$ cat config.mk
export PLATFORM = ihp-sg13g2
export DESIGN_NAME = axis_arb_mux
export DESIGN_NICKNAME = d
export VERILOG_FILES = /design/src/rtl/axis_arb_mux.sv
export SDC_FILE = /design/constraint.sdc
export NUM_CORES = 1
export LEC_CHECK = 0
export BUFFER_PORTS_ARGS = -buffer_cell sg13g2_buf_2
export CAP_MARGIN = 20
export CORE_MARGIN = 25
export CORE_UTILIZATION = 48
export DETAILED_ROUTE_END_ITERATION = 7
export GPL_TIMING_DRIVEN = 1
export PLACE_DENSITY = 0.87
export SETUP_SLACK_MARGIN = 0.02
export SYNTH_ARGS = -nofsm -noshare
export SYNTH_HDL_FRONTEND = slang
export SYNTH_SLANG_ARGS = --single-unit
$ cat constraint.sdc
create_clock -name Clk -period 1.6 [get_ports Clk]
set_input_delay 0.16 -clock Clk [delete_from_list [all_inputs] [get_ports Clk]]
set_output_delay 0.16 -clock Clk [all_outputs]
set_load 0.1 [all_outputs]
$ cat src/rtl/axis_arb_mux.sv
// axis_arb_mux: packet-aware N:1 AXI-Stream multiplexer with a registered
// output stage. An input holds the grant for a whole packet (packets are
// never interleaved) and optionally for several back-to-back packets.
// Arbitration is round-robin or fixed priority (lowest index wins).
//
// Ports:
//   Clk, Rst        clock (rising edge), asynchronous active-high reset
//   S_axis_valid    per-input valid
//   S_axis_data     per-input data (unpacked array of NUM_INPUTS vectors)
//   S_axis_last     per-input end of packet
//   S_axis_ready    per-input ready, at most one bit high (combinational)
//   M_axis_ready    downstream ready
//   M_axis_valid    output valid (registered)
//   M_axis_data     output data (registered)
//   M_axis_last     output end of packet (registered)
//   M_axis_user     index of the input that produced the beat (registered)
module axis_arb_mux #(
  parameter int unsigned  AXI_DATA_WIDTH    = 32,
  parameter int unsigned  NUM_INPUTS        = 4,
  parameter int unsigned  ARB_MODE          = 0,
  parameter int unsigned  MAX_BURST_PACKETS = 1,
  localparam int unsigned USER_WIDTH        = ($clog2(NUM_INPUTS) > 1) ? $clog2(NUM_INPUTS) : 1
) (
  input  logic                      Clk,
  input  logic                      Rst,
  input  logic [NUM_INPUTS-1:0]     S_axis_valid,
  input  logic [AXI_DATA_WIDTH-1:0] S_axis_data [NUM_INPUTS],
  input  logic [NUM_INPUTS-1:0]     S_axis_last,
  output logic [NUM_INPUTS-1:0]     S_axis_ready,
  input  logic                      M_axis_ready,
  output logic                      M_axis_valid,
  output logic [AXI_DATA_WIDTH-1:0] M_axis_data,
  output logic                      M_axis_last,
  output logic [USER_WIDTH-1:0]     M_axis_user
);

  localparam int unsigned           BURST_W  = $clog2(MAX_BURST_PACKETS + 1);
  localparam logic [USER_WIDTH-1:0] LAST_IDX = USER_WIDTH'(NUM_INPUTS - 1);

  typedef enum logic {
    ST_IDLE   = 1'b0,
    ST_ACTIVE = 1'b1
  } state_t;

  state_t                r_state;
  logic [USER_WIDTH-1:0] r_grant;
  logic [USER_WIDTH-1:0] r_rr_ptr;
  logic [BURST_W-1:0]    r_burst_cnt;

  logic                  w_out_free;
  logic                  w_accept;
  logic                  w_last_in;
  logic                  w_burst_more;
  logic                  w_found;
  logic [USER_WIDTH-1:0] w_winner;
  logic [USER_WIDTH-1:0] w_base;
  logic [USER_WIDTH-1:0] w_next_ptr;

  // Index 'off' positions above 'base', wrapping at NUM_INPUTS.
  function automatic logic [USER_WIDTH-1:0] wrap_idx(input logic [USER_WIDTH-1:0] base,
                                                     input int unsigned           off);
    int unsigned sum;
    sum = 32'(base) + off;
    return USER_WIDTH'(sum % NUM_INPUTS);
  endfunction

  // Output register can take a new beat when empty or being drained this cycle.
  assign w_out_free   = !M_axis_valid || M_axis_ready;
  assign w_accept     = (r_state == ST_ACTIVE) && S_axis_valid[r_grant] && w_out_free;
  assign w_last_in    = S_axis_last[r_grant];
  assign w_burst_more = (32'(r_burst_cnt) + 32'd1) < MAX_BURST_PACKETS;
  assign w_next_ptr   = (r_grant == LAST_IDX) ? '0 : r_grant + USER_WIDTH'(1);

  // Fixed priority always searches from input 0; round-robin from the pointer.
  assign w_base       = (ARB_MODE == 1) ? '0 : r_rr_ptr;

  // First valid input at or above w_base, with wrap.
  always_comb begin
    w_found  = 1'b0;
    w_winner = '0;
    for (int unsigned i = 0; i < NUM_INPUTS; i++) begin
      if (!w_found && S_axis_valid[wrap_idx(w_base, i)]) begin
        w_found  = 1'b1;
        w_winner = wrap_idx(w_base, i);
      end
    end
  end

  // Only the granted input sees ready, and only while the output can load.
  always_comb begin
    S_axis_ready = '0;
    if (r_state == ST_ACTIVE) begin
      S_axis_ready[r_grant] = w_out_free;
    end
  end

  // Arbiter FSM and output register.
  always_ff @(posedge Clk or posedge Rst) begin
    if (Rst) begin
      r_state      <= ST_IDLE;
      r_grant      <= '0;
      r_rr_ptr     <= '0;
      r_burst_cnt  <= '0;
      M_axis_valid <= 1'b0;
      M_axis_data  <= '0;
      M_axis_last  <= 1'b0;
      M_axis_user  <= '0;
    end else begin
      if (w_accept) begin
        M_axis_valid <= 1'b1;
        M_axis_data  <= S_axis_data[r_grant];
        M_axis_last  <= w_last_in;
        M_axis_user  <= r_grant;
      end else if (M_axis_ready) begin
        M_axis_valid <= 1'b0;
      end

      case (r_state)
        // One bubble cycle per grant: ready stays low while arbitrating.
        ST_IDLE: begin
          if (w_found) begin
            r_grant <= w_winner;
            r_state <= ST_ACTIVE;
          end
        end
        // Grant is held until the burst allowance of packets is used up.
        ST_ACTIVE: begin
          if (w_accept && w_last_in) begin
            if (w_burst_more) begin
              r_burst_cnt <= r_burst_cnt + BURST_W'(1);
            end else begin
              r_burst_cnt <= '0;
              r_rr_ptr    <= w_next_ptr;
              r_state     <= ST_IDLE;
            end
          end
        end
        default: r_state <= ST_IDLE;
      endcase
    end
  end

`ifndef SYNTHESIS
  a_ready_onehot0: assert property (@(posedge Clk) disable iff (Rst)
    $onehot0(S_axis_ready));

  a_out_hold: assert property (@(posedge Clk) disable iff (Rst)
    (M_axis_valid && !M_axis_ready) |=>
      (M_axis_valid && $stable(M_axis_data) && $stable(M_axis_last) && $stable(M_axis_user)));

  a_user_in_pkt: assert property (@(posedge Clk) disable iff (Rst)
    (M_axis_valid && M_axis_ready && !M_axis_last) |=>
      (!M_axis_valid || $stable(M_axis_user)));
`endif

endmodule
Word level (Yosys, flattened, before mapping)

Index checks and enable logic that the tools add are counted.

Output and inout bits: 40
Register bits after elaboration: 42

$lt $le $gt $ge: 8
Reductions and logical operators: 16
Bitwise operators: 4
Add/subtract/negate cells: 6
Mux-type cells: 34
Eq/ne operators: 1

Operators with widths:

| operator                                                                      | number |
|---|---|
| 32-bit binary-select mux with 2-bit select                                    | 1 |
| 32-bit 2-to-1 mux                                                             | 2 |
| 1-bit 2-to-1 mux                                                              | 17 |
| 2-bit by 3-bit less-than comparator with 1-bit output (second input constant) | 5 |
| 1-bit binary-select mux with 2-bit select                                     | 6 |
| 2-bit 2-to-1 mux                                                              | 5 |
| 1-bit logical AND                                                             | 7 |
| 2-bit by 1-bit adder with 2-bit output (second input constant)                | 2 |
| 2-bit adder (second input constant)                                           | 2 |
| 4-bit AND                                                                     | 1 |
| 1-bit logical NOT                                                             | 4 |
| 4-bit 2-to-1 mux                                                              | 1 |
| 2-bit AND reduction                                                           | 2 |
| 3-bit >= comparator (second input constant)                                   | 1 |
| 2-bit NOT with 3-bit output                                                   | 1 |
| 3-bit AND reduction                                                           | 1 |
| 1-bit by 1-bit adder with 2-bit output (second input constant)                | 1 |
| 1-bit demux with 2-bit select                                                 | 1 |
| 2-bit equality test (second input constant)                                   | 1 |
| 2-bit by 1-bit >= comparator with 1-bit output (second input constant)        | 1 |
| 2-bit by 1-bit less-than comparator with 1-bit output (second input constant) | 1 |
| 1-bit NOT                                                                     | 2 |
| 1-bit one-hot mux with 2 select lines                                         | 1 |
| 2-bit nonzero test                                                            | 1 |
| other kinds (2)                                                               | 2 |

Logic depth before layout (Yosys ltp)

Gate-level depths: netlist of run 1.

Depth after elaboration: 14
Gate-level depth with buffers: 7
Mapped depth without buffers: 4

Least setup slack after synthesis of run 1

OpenSTA, ideal clock, no wires.

Kind: register to output
Start point: register M_axis_valid
End point: output S_axis_ready[0]
Slack: -0.177 ns
Path buffers: 0
Data required time: 1.440 ns
Stages on the path, launching flop included: 4
Data arrival time: 1.617 ns
Cells stage by stage: dfrbpq_1 > nand2b_1 > nand2_1 > nor3_1

Longest elaborated chain between the ends: 4

RTL lines:

| element                | line | source |
|---|---|---|
| from (decl)            | 31   | `output logic M_axis_valid,` |
| from (signal assigned) | 104  | `M_axis_valid <= 1'b0;` |
| from (signal assigned) | 110  | `M_axis_valid <= 1'b1;` |
| from (signal assigned) | 115  | `M_axis_valid <= 1'b0;` |
| 1-bit logical NOT      | 68   | `assign w_out_free = !M_axis_valid \|\| M_axis_ready;` |
| 1-bit logical OR       | 68   |  |
| 4-bit AND (no line)    | --   |  |
| 4-bit 2-to-1 mux       | 92   | `if (r_state == ST_ACTIVE) begin` |
| to (decl)              | 29   | `output logic [NUM_INPUTS-1:0] S_axis_ready,` |

No other way between the ends.

Worst setup path in the final report of run 1

Start point: register r_grant[0]
End point: output S_axis_ready[1]

Longest elaborated chain between the ends: 6
Elaborated cells between the ends (all ways): 7

RTL lines:

| element                                                                                                                                              | line | source |
|---|---|---|
| from (decl)                                                                                                                                          | 46   | `logic [USER_WIDTH-1:0] r_grant;` |
| from (signal assigned)                                                                                                                               | 122  | `r_grant <= w_winner;` |
| 2-bit by 3-bit less-than comparator with 1-bit output (implied by the code) / 2-bit by 1-bit >= comparator with 1-bit output (equally long branches) | 93   | `S_axis_ready[r_grant] = w_out_free;` |
| 1-bit logical AND (implied by the code)                                                                                                              | 93   |  |
| 1-bit 2-to-1 mux (implied by the code)                                                                                                               | 93   |  |
| 1-bit demux with 2-bit select *                                                                                                                      | 93   |  |
| 4-bit AND (no line) *                                                                                                                                | --   |  |
| 4-bit 2-to-1 mux *                                                                                                                                   | 92   |  |

Mark *: on every way between the ends. The rest lies on a longest branch, timed or not.

==> impl_metrics.csv, run 1 <==
group,metric,value,unit
status,status,"finished, final reports clean",
pwr,power_density,1092,nW/um^2
sta,setup_viol,0,
clock_tree,cts_tree,"built",
clock_tree,cts_sinks,41,
routing,drt_iter0_drc,218,
cells_and_area,num-nets-final,504,
clock_tree,ctsResizeCount,0,
logic_synthesis,netlist_instances,166,
routing,viasPerCell,5.838,
global_routing,antenna_found_initial,0,
sta,period_share,88.59,%
die,dieWidth,146.7,um
sta,finalMaxSlewViolations,0,
sta,fin_crit,1417,ps
sta,fin_tns_setup,0,ps
placed_design,hpwl,12060,um
worst_setup_path,critical_path.cell_chain,"buf_1, inv_1, nor3_1, buf_2",
routing,drtAntennaViolNets,0,
routing,metal3WireLength,6579,um
sta,drv_fanout,0,
logic_synthesis,ys_warn_count,1,
die,start_util,49.52,%
global_routing,grt_usage,8.514,%
logic_synthesis,synth.distinct_cells,23,
global_routing,grt_pass1_wl,19170,um
routing,drc_errors,0,
pwr,max-vdd-ir-drop,0.01062,V
worst_setup_path,crit_arrival,1260,ps
sta,slew_headroom,84.56,%
placed_design,dpl_cell_area,6113,sq um
clock_tree,cts-htree-levels,3,
routing,post_drt_wl_per_cell,37.31,um
logic_synthesis,syn_nets,305,
sta,fmax,0.7055,GHz
clock_tree,cts_buffer_depth,2,
die,design.die.area,21530,sq um
cells_and_area,final_common_cell,"buf_2",
clock_tree,cts-root-buf,"buf_4",
sta,rsz0062_at_grt,"no",
logic_synthesis,ys_ff_latch,41,
routing,dr_wl_metal4,274,um
worst_setup_path,cp_slowest_cell,"buf_2",
placed_design,gp_congestion,0.6086,
sta,timing.hold.ws,196.6,ps
logic_synthesis,netlist_area,4492,sq um
worst_setup_path,path_class,"register to output pin",
die,rows,25,
routing,top_layer_used,"Metal4",
worst_setup_path,endpoint_kind,"output pin",
clock_tree,cts-hold-fix-buffers,0,
die,nWellTaps,0,
routing,drt-total-wl,13810,um
cells_and_area,finalInstanceArea,6283,sq um
pwr,leakagePower,224.0,nW
routing,dr.pass1.iters,4,
die,core_area,9072,sq um
cells_and_area,final_cell_mix,"182 x buf_2, 41 x dfrbpq_1, 35 x mux2_1",
global_routing,grt_pass1_vias,2300,
routing,wl_metal2,6952,um
logic_synthesis,syn_avg_cell_area,27.06,sq um
sta,skew,5.068,ps
clock_tree,insertion_delay,230,ps
flow_run,cap_violations,0,
clock_tree,clk_pin_slew,50,ps
worst_setup_path,max_stage_delay,250,ps
die,die_height,146.7,um
sta,hold_viol_final,0,
cells_and_area,postLayoutCoreUtil,69.26,%
cells_and_area,layout-drive-gt1-share,51.89,%
logic_synthesis,seq_area_frac_synth,44.71,%
cells_and_area,fillerInstances,416,
worst_setup_path,critPathRequiredTime,1440,ps
routing,dr_total_vias,2160,
worst_setup_path,critPathLaunchType,"register",
cells_and_area,syn_to_final_growth,39.86,%
sta,worst_pin_slew,387.0,ps
global_routing,grt_overflow,0,
hold_path,hold_path_class,"input port to register",
worst_setup_path,critPathMaxFanout,7,
clock_tree,post-cts-setup-buffers,0,
cells_and_area,antennaDiodeCount,0,
global_routing,grt_max_degree,9,
die,io_pins,179,
clock_tree,cts_made_buffers,9,
placed_design,io_buffers,178,
[synth_stat cells]
library cell | count | area (sq um)
nor2b_1 | 3 | 27.22
dfrbpq_1 | 41 | 2009
nand2_1 | 5 | 36.29
xor2_1 | 1 | 14.52
buf_8 | 2 | 47.17
buf_2 | 2 | 18.14
and2_1 | 1 | 9.072
nor3_1 | 4 | 36.29
buf_1 | 4 | 29.03
mux4_1 | 34 | 1295
buf_4 | 5 | 72.58
nor2_1 | 1 | 7.258
nand4_1 | 1 | 10.89
a21o_1 | 2 | 25.40
inv_1 | 4 | 21.77
or2_1 | 1 | 9.072
mux2_1 | 35 | 635.0
nand2b_1 | 5 | 45.36
a21oi_1 | 4 | 36.29
nor4_1 | 1 | 10.89
nand2b_2 | 1 | 14.52
o21ai_1 | 7 | 63.50
nand3_1 | 2 | 18.14
[state kept, by name, summed over array words and instances (netlist names)]
register	flops
r_rr_ptr	2
M_axis_last	1
r_grant	2
M_axis_valid	1
M_axis_data	32
r_state	1
M_axis_user	2
[path summary, 6_finish.rpt]
path                                  from         endpoint  slack, ps  cells after the start
setup / recovery                r_grant[0]  S_axis_ready[1]        180                      4
hold / removal             S_axis_valid[3]       r_grant[1]        200                      3
setup reg to reg                r_grant[0]  M_axis_data[11]        300                      4
hold reg to reg                M_axis_last      M_axis_last        300                      2
max in group asynchronous              Rst  M_axis_data[31]        930                      4
min in group asynchronous              Rst  M_axis_data[18]        270                      2
[worst max-delay path, delay by kind of cell, from the launching register on]
family	cells	cell delay (ps)
buf+inv	3	640
flops	1	240
simple gates	1	140
[report_power, final]
group	switching, W	total [W]	internal [W]
sequential	0.000211	0.00233	0.00211
clock	0.000239	0.000459	0.000220
combinational	0.00250	0.00408	0.00158
total	0.00295	0.00686	0.00391
[routing by layer]
layer   vias up  track usage, %
Metal1     1126               -
Metal2      986           20.66
Metal3       48           13.99
Metal4        0          0.1704
Metal5        -               0
[layout make-up]
cell class              instances  area, sq um  share of cell area [%]
multi-input cells             108         2295                   36.53
flip-flops and latches         41         2009                   31.97
repair buffers                201         1789                   28.47
clock buffers                   9        130.6                   2.079
clock inverters                 7        38.10                  0.6064
inverters                       4        21.77                  0.3465
[stage by stage]
step / power [W] / setup WS, ps / instances
after CTS: 0.006912 / 109.6 / 370
final: 0.006861 / 182.6 / 370
after global placement: 0.006364 / 354.9 / 354
after floorplan: 0.005684 / -176.6 / 166
after global routing: 0.007141 / 77.71 / 370
after detailed placement: 0.006456 / 301.9 / 354
[kinds of logic (layout without fill, tap and decap cells)]
kind of cell | after synthesis | count (layout) | synth area share [%]
AOI/OAI and AO/OA | 13 | 13 | 2.787
xor gates and xnor gates | 1 | 1 | 0.3231
buffers and inverters | 17 | 221 | 4.200
DFF | 41 | 41 | 44.71
muxes | 69 | 69 | 42.97
and+or+nand+nor | 25 | 25 | 5.008
No activity file was read; power rests on OpenSTA's default activity.
==> inputs of run 2 (changes only) <==
==> constraint.sdc (replaced) <==
create_clock -name Clk -period 1.6 [get_ports Clk]
set_input_delay 0.24 -clock Clk [delete_from_list [all_inputs] [get_ports Clk]]
set_output_delay 0.24 -clock Clk [all_outputs]
set_load 0.1 [all_outputs]
==> impl_metrics.csv, run 2 (synthesis gave the netlist of run 1 again) <==
group,metric,value,unit
worst_setup_path,worst-path-buf-inv,3,
routing,dr_total_vias,2085,
global_routing,gr-usage-metal4,0.02130,%
flow_run,cap_violations,0,
cells_and_area,finalInstanceArea,6309,sq um
routing,drt-total-wl,13410,um
cells_and_area,max_flop_register,"M_axis_data",
sta,rsz0062_at_grt,"no",
global_routing,antenna_found_initial,0,
sta,slew_headroom,86.67,%
hold_path,min_from,"S_axis_valid[3]",
worst_setup_path,cp_slowest_cell,"dfrbpq_1",
routing,drt_iter0_drc,137,
cells_and_area,final_common_cell,"buf_2",
die,nWellTaps,0,
worst_setup_path,endpoint_kind,"register",
sta,fin_crit,1428,ps
pwr,max-vdd-ir-drop,0.01101,V
sta,hold_viol_final,0,
clock_tree,post-cts-setup-buffers,0,
sta,finalMaxSlewViolations,0,
worst_setup_path,max_stage_delay,300,ps
cells_and_area,layout-drive-gt1-share,52.29,%
global_routing,metal3_usage,13.68,%
cells_and_area,syn_to_final_growth,40.43,%
routing,viasPerCell,5.620,
worst_setup_path,crit_arrival,1540,ps
placed_design,dpl_cell_area,6140,sq um
worst_setup_path,critPathMaxFanout,8,
routing,drtAntennaViolNets,0,
die,dieWidth,146.7,um
cells_and_area,num-nets-final,505,
worst_setup_path,cp-startpoint,"r_grant[0]",
sta,setup_viol,0,
routing,dr.pass1.iters,4,
placed_design,gp_congestion,0.6189,
worst_setup_path,r2r-start,"r_grant[0]",
die,design.die.area,21530,sq um
clock_tree,cts_sinks,41,
routing,drc_errors,0,
clock_tree,insertion_delay,230,ps
cells_and_area,antennaDiodeCount,0,
pwr,leakagePower,222.1,nW
die,start_util,49.52,%
worst_setup_path,critPathLaunchType,"register",
sta,fmax,0.7003,GHz
sta,period_share,89.25,%
worst_setup_path,critPathRequiredTime,1710,ps
sta,drv_fanout,0,
placed_design,hpwl,11960,um
global_routing,grtUsagemetal2,19.71,%
cells_and_area,final_cell_mix,"183 x buf_2, 41 x dfrbpq_1, 35 x mux2_1",
global_routing,grt_busiest_layer,"Metal2",
routing,post_drt_wl_per_cell,36.15,um
hold_path,hold_path_class,"input port to register",
sta,worst_pin_slew,334.1,ps
die,core_area,9072,sq um
status,status,"finished, final reports clean",
die,io_pins,179,
global_routing,grt_pass1_vias,2358,
placed_design,io_buffers,178,
global_routing,grt_usage,8.185,%
clock_tree,cts_made_buffers,9,
clock_tree,cts-hold-fix-buffers,0,
clock_tree,cts_tree,"built",
sta,skew,4.421,ps
pwr,power_density,1087,nW/um^2
global_routing,grt_max_degree,9,
global_routing,grt_overflow,0,
worst_setup_path,cpLargestDelayFamily,"buffers and inverters",
worst_setup_path,critical_path.cell_chain,"buf_2, buf_2, buf_1, mux4_1, mux2_1",
clock_tree,cts-htree-levels,3,
global_routing,grt_pass1_wl,18690,um
die,die_height,146.7,um
clock_tree,cts-root-buf,"buf_4",
cells_and_area,largest_reg_flops,32,
clock_tree,clk_pin_slew,40,ps
die,rows,25,
clock_tree,ctsResizeCount,0,
cells_and_area,postLayoutCoreUtil,69.54,%
worst_setup_path,path_class,"register to register",
worst_setup_path,crit_top_cell,"buf_2",
clock_tree,cts_buffer_depth,2,
run 2: layer usage:
layer | vias to the layer above | routed length, um | part of all wire [%]
Metal1 | 1125 | - | -
Metal2 | 933 | 6925 | 52
Metal3 | 27 | 6316 | 47
Metal4 | 0 | 170 | 1.3
Metal5 | - | 0 | 0
run 2: worst min-delay path, delay by kind of cell:
kind                   cells  cell delay [ps]
AOI/OAI and AO/OA          2              120
buffers and inverters      1               80
run 2: power breakdown:
| group | switching, W | internal, W | total (W) |
|---|---|---|---|
| clock network | 0.000231 | 0.000219 | 0.000450 |
| logic | 0.00251 | 0.00158 | 0.00409 |
| registers | 0.000202 | 0.00211 | 0.00232 |
run 2: per-stage QoR:
step                hold WS (ps)  power [W]  setup WS, ps  cells  setup TNS [ps]
global placement           277.8   0.006368         227.8    355               0
floorplan                  317.7   0.005684        -256.6    166           -1027
CTS                        233.3   0.006905         158.2    371               0
detailed placement         288.0   0.006457         163.6    355               0
global route               266.5   0.007121         81.24    371               0
finish                     247.8   0.006858         172.1    371               0
run 2: worst paths after layout:
path	slack, ps	cells past startpoint	to
min in group asynchronous	400	2	M_axis_data[7]
worst min register to register	300	2	M_axis_last
worst min-delay path	250	3	r_grant[1]
worst max-delay path	170	5	M_axis_data[11]
worst max register to register	170	5	M_axis_data[11]
max in group asynchronous	910	4	M_axis_data[22]
run 2: layout make-up:
type,instances,area (sq um)
timing repair buffer,202,1814
inverter,4,21.77
multi-input combinational,108,2295
clock buffer,9,130.6
fill,423,2763
sequential,41,2009
clock inverter,7,38.10
==> inputs of run 3 (changes only) <==
Settings changed: CELL_PAD_IN_SITES_DETAIL_PLACEMENT set to 0, CELL_PAD_IN_SITES_GLOBAL_PLACEMENT set to 1, CORE_ASPECT_RATIO set to 0.5, CORE_UTILIZATION 48 to 38, PLACE_DENSITY 0.87 to unset, PLACE_DENSITY_LB_ADDON set to 0.1.
==> impl_metrics.csv, run 3 (synthesis gave the netlist of run 1 again) <==
group,metric,value,unit
routing,drt_iter0_drc,99,
sta,setup_viol,0,
placed_design,dpl_worst_slack,277.5,ps
cells_and_area,largest_reg_flops,32,
cells_and_area,antennaDiodeCount,0,
clock_tree,cts-root-buf,"buf_8",
cells_and_area,fillerInstances,580,
die,rows,19,
placed_design,io_buffers,178,
sta,timing.hold.ws,286.8,ps
clock_tree,insertion_delay,170,ps
die,io_pins,179,
global_routing,grt_pass1_wl,18680,um
worst_setup_path,crit_arrival,1150,ps
worst_setup_path,path_class,"register to output pin",
sta,period_share,86.81,%
cells_and_area,final_common_cell,"buf_2",
routing,dr.pass1.iters,4,
sta,fmax,0.7199,GHz
clock_tree,cts_made_buffers,9,
placed_design,hpwl,11600,um
cells_and_area,layout-drive-gt1-share,52.15,%
cells_and_area,max_flop_register,"M_axis_data",
clock_tree,cts_sinks,41,
sta,skew,2.035,ps
die,die_height,126.9,um
placed_design,dp.cells,356,
routing,drt-total-wl,13220,um
global_routing,grt_overflow,0,
sta,fin_crit,1389,ps
pwr,leakagePower,333.3,nW
placed_design,gp_congestion,0.5931,
clock_tree,cts_buffer_depth,2,
sta,rsz0062_at_grt,"no",
flow_run,cap_violations,0,
global_routing,antenna_found_initial,0,
worst_setup_path,critPathMaxFanout,8,
cells_and_area,final_cell_mix,"181 x buf_2, 41 x dfrbpq_1, 35 x mux2_1",
clock_tree,cts_tree,"built",
worst_setup_path,critPathRequiredTime,1360,ps
status,status,"finished, final reports clean",
clock_tree,clk_pin_slew,30,ps
routing,drtAntennaViolNets,0,
die,design.die.area,25850,sq um
clock_tree,cts-hold-fix-buffers,0,
sta,fin_tns_setup,0,ps
sta,drv_fanout,0,
routing,viasPerCell,5.522,
sta,hold_viol_final,0,
worst_setup_path,r2r_cells,4,
cells_and_area,syn_to_final_growth,43.82,%
sta,worst_pin_slew,270.9,ps
hold_path,hold_path_class,"register to register",
die,start_util,40.85,%
routing,dr_total_vias,2054,
sta,slew_headroom,89.20,%
worst_setup_path,critPathLaunchType,"register",
cells_and_area,layout.cells.non_filler,372,
die,core_area,11000,sq um
global_routing,grt_pass1_vias,2306,
clock_tree,post-cts-setup-buffers,0,
sta,fin_ws,211.0,ps
die,nWellTaps,0,
routing,drc_errors,0,
pwr,power_density,1107,nW/um^2
cells_and_area,num-nets-final,506,
worst_setup_path,endpoint_kind,"output pin",
routing,post_drt_wl_per_cell,35.55,um
sta,finalMaxSlewViolations,0,
pwr,max-vdd-ir-drop,0.01744,V
clock_tree,ctsResizeCount,0,
hold_path,holdPathStages,2,
die,dieWidth,203.8,um
global_routing,grt_max_degree,9,
clock_tree,cts-htree-levels,3,
global_routing,grt_usage,6.679,%
run 3: cell types whose count changed in the layout (fill, tap and decap cells not counted):
cell | previous run | this run
buf_1 | 18 | 19
buf_16 | 0 | 2
buf_2 | 183 | 181
buf_4 | 9 | 1
buf_8 | 1 | 9
run 3: final timing paths:
path                                    to  slack [ps]        start
max in group asynchronous  M_axis_data[10]         750          Rst
setup / recovery           S_axis_ready[3]         210   r_grant[1]
hold / removal                 M_axis_last         290  M_axis_last
setup reg to reg            M_axis_data[2]         300   r_grant[0]
hold reg to reg                M_axis_last         290  M_axis_last
min in group asynchronous  M_axis_data[19]         400          Rst
run 3: power breakdown:
group | internal, W | total (W) | switching (W)
clock network | 0.000426 | 0.000704 | 0.000278
logic | 0.00163 | 0.00413 | 0.00250
registers | 0.00212 | 0.00232 | 0.000199
total | 0.00418 | 0.00715 | 0.00298
run 3: worst max-delay path, cell delays in order (launching register included):
cell and delay [ps]:
dfrbpq_1 300, buf_4 200, inv_1 80, nor3_1 240, buf_16 160
run 3: routing by layer:
layer / vias up / global-route usage, % / wire length (um)
Metal1: 1125 / - / -
Metal2: 913 / 17.84 / 7772
Metal3: 16 / 9.880 / 5412
Metal4: 0 / 0 / 38
Metal5: - / 0 / 0
run 3: layout make-up:
cell class | count | area [sq um] | share of cell area (%)
multi-input cells | 108 | 2295 | 35.52
flip-flops and latches | 41 | 2009 | 31.09
repair buffers | 203 | 1885 | 29.18
clock buffers | 9 | 212.3 | 3.286
clock inverters | 7 | 38.10 | 0.5897
inverters | 4 | 21.77 | 0.3370
run 3: metrics by stage:
stage	cell area (sq um)	power, W	util, %
final	6461	0.007152	58.75
after global placement	6211	0.006475	56.48
after floorplan	4492	0.005684	-
after global routing	6461	0.007456	58.75
after CTS	6461	0.007231	58.75
after detailed placement	6211	0.006507	56.48
